[src/rtl/game_over_pkg.sv]
// Shared types and constants for the game-over sprite sequencer.
// Screen geometry sets the default sprite placement: centred in X, resting mid-screen in Y.
package game_over_pkg;

  localparam int COORD_W     = 11;
  localparam int SCREEN_W    = 640;
  localparam int SCREEN_H    = 480;
  localparam int SPRITE_SIZE = 32;

  typedef enum logic [2:0] {
    ST_IDLE     = 3'd0,
    ST_DROP     = 3'd1,
    ST_BLINK    = 3'd2,
    ST_WAIT_KEY = 3'd3,
    ST_RESTART  = 3'd4
  } state_e;

  // Counter width for a counter that must hold values 0..n-1 (never narrower than 1 bit).
  function automatic int cnt_width(input int n);
    return (n > 1) ? $clog2(n) : 1;
  endfunction

endpackage

[src/rtl/key_rise_detect.sv]
// Single-cycle press pulse from an already-synchronised key level.
// The previous-value register runs every cycle so a held key never re-triggers.
module key_rise_detect (
  input  logic clk,
  input  logic resetN,
  input  logic key_i,
  output logic rise_o
);

  logic prev_q;

  always_ff @(posedge clk) begin
    if (!resetN) begin
      prev_q <= 1'b0;
    end else begin
      prev_q <= key_i;
    end
  end

  assign rise_o = key_i & ~prev_q;

endmodule

[src/rtl/game_over_ctrl.sv]
// Game-over sprite sequencer: freeze, drop the bitmap, optionally blink, wait for a fresh key press.
// The blink phase is compiled in only when GAME_OVER_BLINK_EN is defined.
import game_over_pkg::*;

module game_over_ctrl #(
  parameter int START_X       = (SCREEN_W - SPRITE_SIZE) / 2,
  parameter int START_Y       = 0,
  parameter int TARGET_Y      = (SCREEN_H - SPRITE_SIZE) / 2,
  parameter int DROP_SPEED    = 4,
  parameter int BLINK_FRAMES  = 15,
  parameter int BLINK_TOGGLES = 6
) (
  input  logic               clk,
  input  logic               resetN,
  input  logic               startOfFrame,
  input  logic               playerDead,
  input  logic               restartKey,
  output logic [COORD_W-1:0] topLeftX,
  output logic [COORD_W-1:0] topLeftY,
  output logic               show,
  output logic               gameFreeze,
  output logic               restartReq
);

  // Handshake-free block: playerDead is a level/pulse qualified by IDLE, startOfFrame is a
  // single-cycle strobe, and restartReq is a single-cycle strobe the game logic must not stall.

  state_e             state_q, state_d;
  logic [COORD_W-1:0] y_q, y_d;
  logic               show_q, show_d;
  logic               freeze_q, freeze_d;
  logic               req_q, req_d;
  logic               key_rise;

  // One extra bit keeps the drop sum from wrapping before the clamp compare.
  logic [COORD_W:0]   y_sum;
  logic               drop_done;

  assign y_sum     = {1'b0, y_q} + (COORD_W + 1)'(DROP_SPEED);
  assign drop_done = (y_sum >= (COORD_W + 1)'(TARGET_Y));

`ifdef GAME_OVER_BLINK_EN
  localparam int FRAME_W  = cnt_width(BLINK_FRAMES);
  localparam int TOGGLE_W = cnt_width(BLINK_TOGGLES + 1);

  logic [FRAME_W-1:0]  frame_q, frame_d;
  logic [TOGGLE_W-1:0] toggle_q, toggle_d;
  logic                frame_wrap;
  logic                blink_done;

  assign frame_wrap = (frame_q == FRAME_W'(BLINK_FRAMES - 1));
  assign blink_done = frame_wrap && (toggle_q == TOGGLE_W'(BLINK_TOGGLES - 1));
`endif

  key_rise_detect u_key_rise (
    .clk    (clk),
    .resetN (resetN),
    .key_i  (restartKey),
    .rise_o (key_rise)
  );

  // State register and registered outputs.
  always_ff @(posedge clk) begin
    if (!resetN) begin
      state_q  <= ST_IDLE;
      y_q      <= COORD_W'(START_Y);
      show_q   <= 1'b0;
      freeze_q <= 1'b0;
      req_q    <= 1'b0;
`ifdef GAME_OVER_BLINK_EN
      frame_q  <= '0;
      toggle_q <= '0;
`endif
    end else begin
      state_q  <= state_d;
      y_q      <= y_d;
      show_q   <= show_d;
      freeze_q <= freeze_d;
      req_q    <= req_d;
`ifdef GAME_OVER_BLINK_EN
      frame_q  <= frame_d;
      toggle_q <= toggle_d;
`endif
    end
  end

  // Next-state logic.
  always_comb begin
    state_d = state_q;
    case (state_q)
      ST_IDLE: begin
        if (playerDead) state_d = ST_DROP;
      end
      ST_DROP: begin
        if (startOfFrame && drop_done) begin
`ifdef GAME_OVER_BLINK_EN
          state_d = ST_BLINK;
`else
          state_d = ST_WAIT_KEY;
`endif
        end
      end
`ifdef GAME_OVER_BLINK_EN
      ST_BLINK: begin
        if (startOfFrame && blink_done) state_d = ST_WAIT_KEY;
      end
`endif
      ST_WAIT_KEY: begin
        if (key_rise) state_d = ST_RESTART;
      end
      ST_RESTART: begin
        state_d = ST_IDLE;
      end
      default: begin
        state_d = ST_IDLE;
      end
    endcase
  end

  // Output / datapath next values.
  always_comb begin
    y_d      = y_q;
    show_d   = show_q;
    freeze_d = freeze_q;
    req_d    = 1'b0;
`ifdef GAME_OVER_BLINK_EN
    frame_d  = frame_q;
    toggle_d = toggle_q;
`endif
    case (state_q)
      ST_IDLE: begin
        if (playerDead) begin
          show_d   = 1'b1;
          freeze_d = 1'b1;
          y_d      = COORD_W'(START_Y);
        end
      end
      ST_DROP: begin
        if (startOfFrame) begin
          y_d = drop_done ? COORD_W'(TARGET_Y) : y_sum[COORD_W-1:0];
`ifdef GAME_OVER_BLINK_EN
          if (drop_done) begin
            frame_d  = '0;
            toggle_d = '0;
          end
`endif
        end
      end
`ifdef GAME_OVER_BLINK_EN
      ST_BLINK: begin
        if (startOfFrame) begin
          if (frame_wrap) begin
            show_d   = ~show_q;
            frame_d  = '0;
            toggle_d = toggle_q + 1'b1;
          end else begin
            frame_d  = frame_q + 1'b1;
          end
        end
      end
`endif
      ST_WAIT_KEY: begin
        show_d = 1'b1;
        if (key_rise) req_d = 1'b1;
      end
      ST_RESTART: begin
        show_d   = 1'b0;
        freeze_d = 1'b0;
        y_d      = COORD_W'(START_Y);
      end
      default: begin
        show_d   = 1'b0;
        freeze_d = 1'b0;
        y_d      = COORD_W'(START_Y);
      end
    endcase
  end

  // X never moves, so a constant drive is as glitch-free as a register.
  assign topLeftX   = COORD_W'(START_X);
  assign topLeftY   = y_q;
  assign show       = show_q;
  assign gameFreeze = freeze_q;
  assign restartReq = req_q;

endmodule

[config.mk]
export PLATFORM = asap7
export DESIGN_NAME = game_over_ctrl
export DESIGN_NICKNAME = d
export VERILOG_FILES = /design/src/rtl/game_over_pkg.sv /design/src/rtl/key_rise_detect.sv /design/src/rtl/game_over_ctrl.sv
export SDC_FILE = /design/constraint.sdc
export NUM_CORES = 1
export LEC_CHECK = 0
export ABC_CLOCK_PERIOD_IN_PS = 240
export BUFFER_PORTS_ARGS = -buffer_cell BUFx3_ASAP7_75t_R
export CORE_MARGIN = 2
export CORE_UTILIZATION = 49
export CORNER = BC
export DETAILED_ROUTE_END_ITERATION = 7
export GPL_TIMING_DRIVEN = 1
export PLACE_DENSITY = 0.82
export SLEW_MARGIN = 20
export SYNTH_ARGS = -nofsm -noshare
export SYNTH_HDL_FRONTEND = slang
export SYNTH_SLANG_ARGS = --single-unit
[constraint.sdc]
# times in ps, capacitances in fF
create_clock -name clk -period 240 [get_ports clk]
set_clock_uncertainty 10 [all_clocks]
set_input_delay 48 -clock clk [delete_from_list [all_inputs] [get_ports clk]]
set_output_delay 48 -clock clk [all_outputs]
set_load 2 [all_outputs]
==> impl_metrics.yaml <==
place:
  place_inst: 138
  place.gp.congestion: 0.498
  hpwl_um: 185
  pre_cts_ws_ps: 53.7
  io_buffers: 13
route:
  drc: 0
  wl_um: 217
  first_iter_violations: 52
  wl_per_cell_um: 1.53
  postRouteAntennaNets: 0
  num_vias: 790
  first_pass_iters: 3
  vias_per_cell: 5.56
global_routing:
  grt_pass1_vias: 793
  grt_overflow: 0
  grt_max_degree: 14
  gr-usage-all-layers: 0.0356
  grt_pass1_wl_um: 351
timing:
  tightest_slew_ps: 48.8
  timing.final.crit_share: 0.764
  setup_ws_ps: 56.7
  finalSetupViolations: 0
  fin_crit_ps: 183
  finalHoldViolations: 0
  setup-tns-final_ps: 0
  fmax_ghz: 5.46
  worst_slew_margin_rel: 0.847
  slew_violations: 0
  rsz0062_at_grt: "false"
  holdWs_ps: 20.9
power_and_ir_drop:
  powerDensity_nw_per_um2: 13300
  p_leak_uw: 0.00695
  ir_drop_mv: 4.66
cells_and_area:
  stdcell_count: 142
  fin_nets: 114
  n_antenna_cell: 0
  area_growth_pct: 13.5
  drive_gt1_frac: 0.324
yosys:
  yosys_warnings: 1
  ys_seq_elements: 13
  synth-seq-area-share: 0.340
  netlist_area_um2: 11.1
  syn-instance-count: 97
  ys_top_cells_by_area: "DFFHQNx1 34%, BUFx2 12%, AND2x2 5.5%"
  netlist.area_leader.share: 0.340
  netlist_top_cells_count: "19 x BUFx2, 14 x INVx1, 13 x DFFHQNx1"
  yosys.area.top_type: "DFFHQNx1"
  avgSynthCellArea_um2: 0.115
  synth.most_common_cell: "BUFx2"
  synth_top_flop_cell: "DFFHQNx1"
  ys_async_sr_fraction: 0
  synthDistinctLibCells: 26
worst_setup_path:
  critPathCaptureType: "flip-flop"
  critPathArrivalTime_ps: 202
  startpoint: "topLeftY[6]$_SDFFE_PN0P_"
  r2r_cells: 4
  path_class: "flip-flop to flip-flop"
  critical_path_peak_fanout: 7
  reg2reg_from: "topLeftY[6]$_SDFFE_PN0P_"
  cp.required_ps: 259
  start_kind: "flip-flop"
flow_run:
  drv_cap: 0
clocking:
  cts_max_level: 1
  cts_setup_buffers: 0
  cts_sinks: 13
  postCtsResizedCells: 0
  cts_max_path_buffers: 2
  path_clk_slew_ps: 18
  cts_tree: "built"
  ctsRootBufferMaster: "BUFx2"
  cts_made_buffers: 3
  clock_latency_ps: 31
  postCtsHoldBufs: 0
status:
  outcome: "finished clean"
floorplanning:
  io-pin-count: 30
  num_rows: 17
  fp.dieH_um: 8.77
  core_um2: 21.6
  die_area_um2: 76.9
  dieWidth_um: 8.77
  start_util: 0.517
min_path:
  min-delay-start: "restartKey"
  hold_depth: 2
  min_path_type: "primary input to flip-flop"
==> kinds of logic (layout without fill, tap and decap cells) <==
group | Yosys count | in the layout | synth area share
AO/OA/AOI/OAI | 20 | 20 | 0.221
buffers and inverters | 34 | 31 | 0.192
flip-flops | 13 | 13 | 0.340
other | 2 | 16 | 0.00785
AND/OR/NAND/NOR | 28 | 28 | 0.238
==> through the flow <==
stage / cell area (um2) / util / power (uW)
after floorplan: 11.8 / - / 121
after global placement: 12.3 / 0.573 / 121
after detailed placement: 12.3 / 0.573 / 122
after CTS: 12.6 / 0.586 / 168
after global routing: 12.6 / 0.586 / 173
final: 12.6 / 0.586 / 168
==> registers in the layout, summed over array words and instances (netlist names) <==
signal and flops:
topLeftY 6, restartReq 1, u_key_rise.prev_q 1, state_q 3, show 1, gameFreeze 1
==> critical path, cell delays in order (launching register included) <==
cell,delay (ps)
DFFHQNx1,55
OR5x1,34
AND5x1,25
OA211x2,32
AO221x2,25
==> power breakdown <==
| part | leakage [uW] | internal, uW | switching [uW] |
|---|---|---|---|
| clock | 0.000174 | 22.2 | 26.7 |
| sequential | 0.00212 | 85.1 | 3.86 |
| combinational | 0.00466 | 12.4 | 17.7 |
| total | 0.00695 | 120 | 48.3 |
==> layer usage <==
layer / global-route usage / part of all wire / vias up / routed length (um)
M3: 0.0764 / 0.51 / 63 / 110
M2: 0.0591 / 0.30 / 383 / 65
M6: 0 / 0 / 0 / 0
M1: - / - / 317 / -
M4: 0.0201 / 0.11 / 27 / 24
M5: 0.0177 / 0.078 / 0 / 17
M7: 0 / 0 / - / 0
==> cell type report <==
cell class                      count  area [um2]
Multi-Input combinational cell     48        5.12
Fill cell                         141        8.92
Sequential cell                    13        3.79
Timing Repair Buffer               13        1.14
Inverter                           14       0.612
Clock buffer                        4       0.292
Tie cell                           16       0.700
Tap cell                           34       0.991
==> cell usage in the layout (no fill, tap or decap), types with 4 or more instances in the layout <==
cell type / netlist / final
AND2x2: 7 / 7
BUFx2: 19 / 4
BUFx3: 0 / 13
DFFHQNx1: 13 / 13
INVx1: 14 / 14
OA211x2: 5 / 5
OAI21x1: 4 / 4
OR3x1: 5 / 5
TIELOx1: 1 / 13
==> worst paths after layout <==
kind,to,slack [ps]
max,topLeftY[4]$_SDFFE_PN0P_,57
min,u_key_rise.prev_q$_SDFF_PN0_,21
max reg2reg,topLeftY[4]$_SDFFE_PN0P_,57
min reg2reg,gameFreeze$_SDFFE_PN0P_,26
No activity file was read; power rests on OpenSTA's default activity.
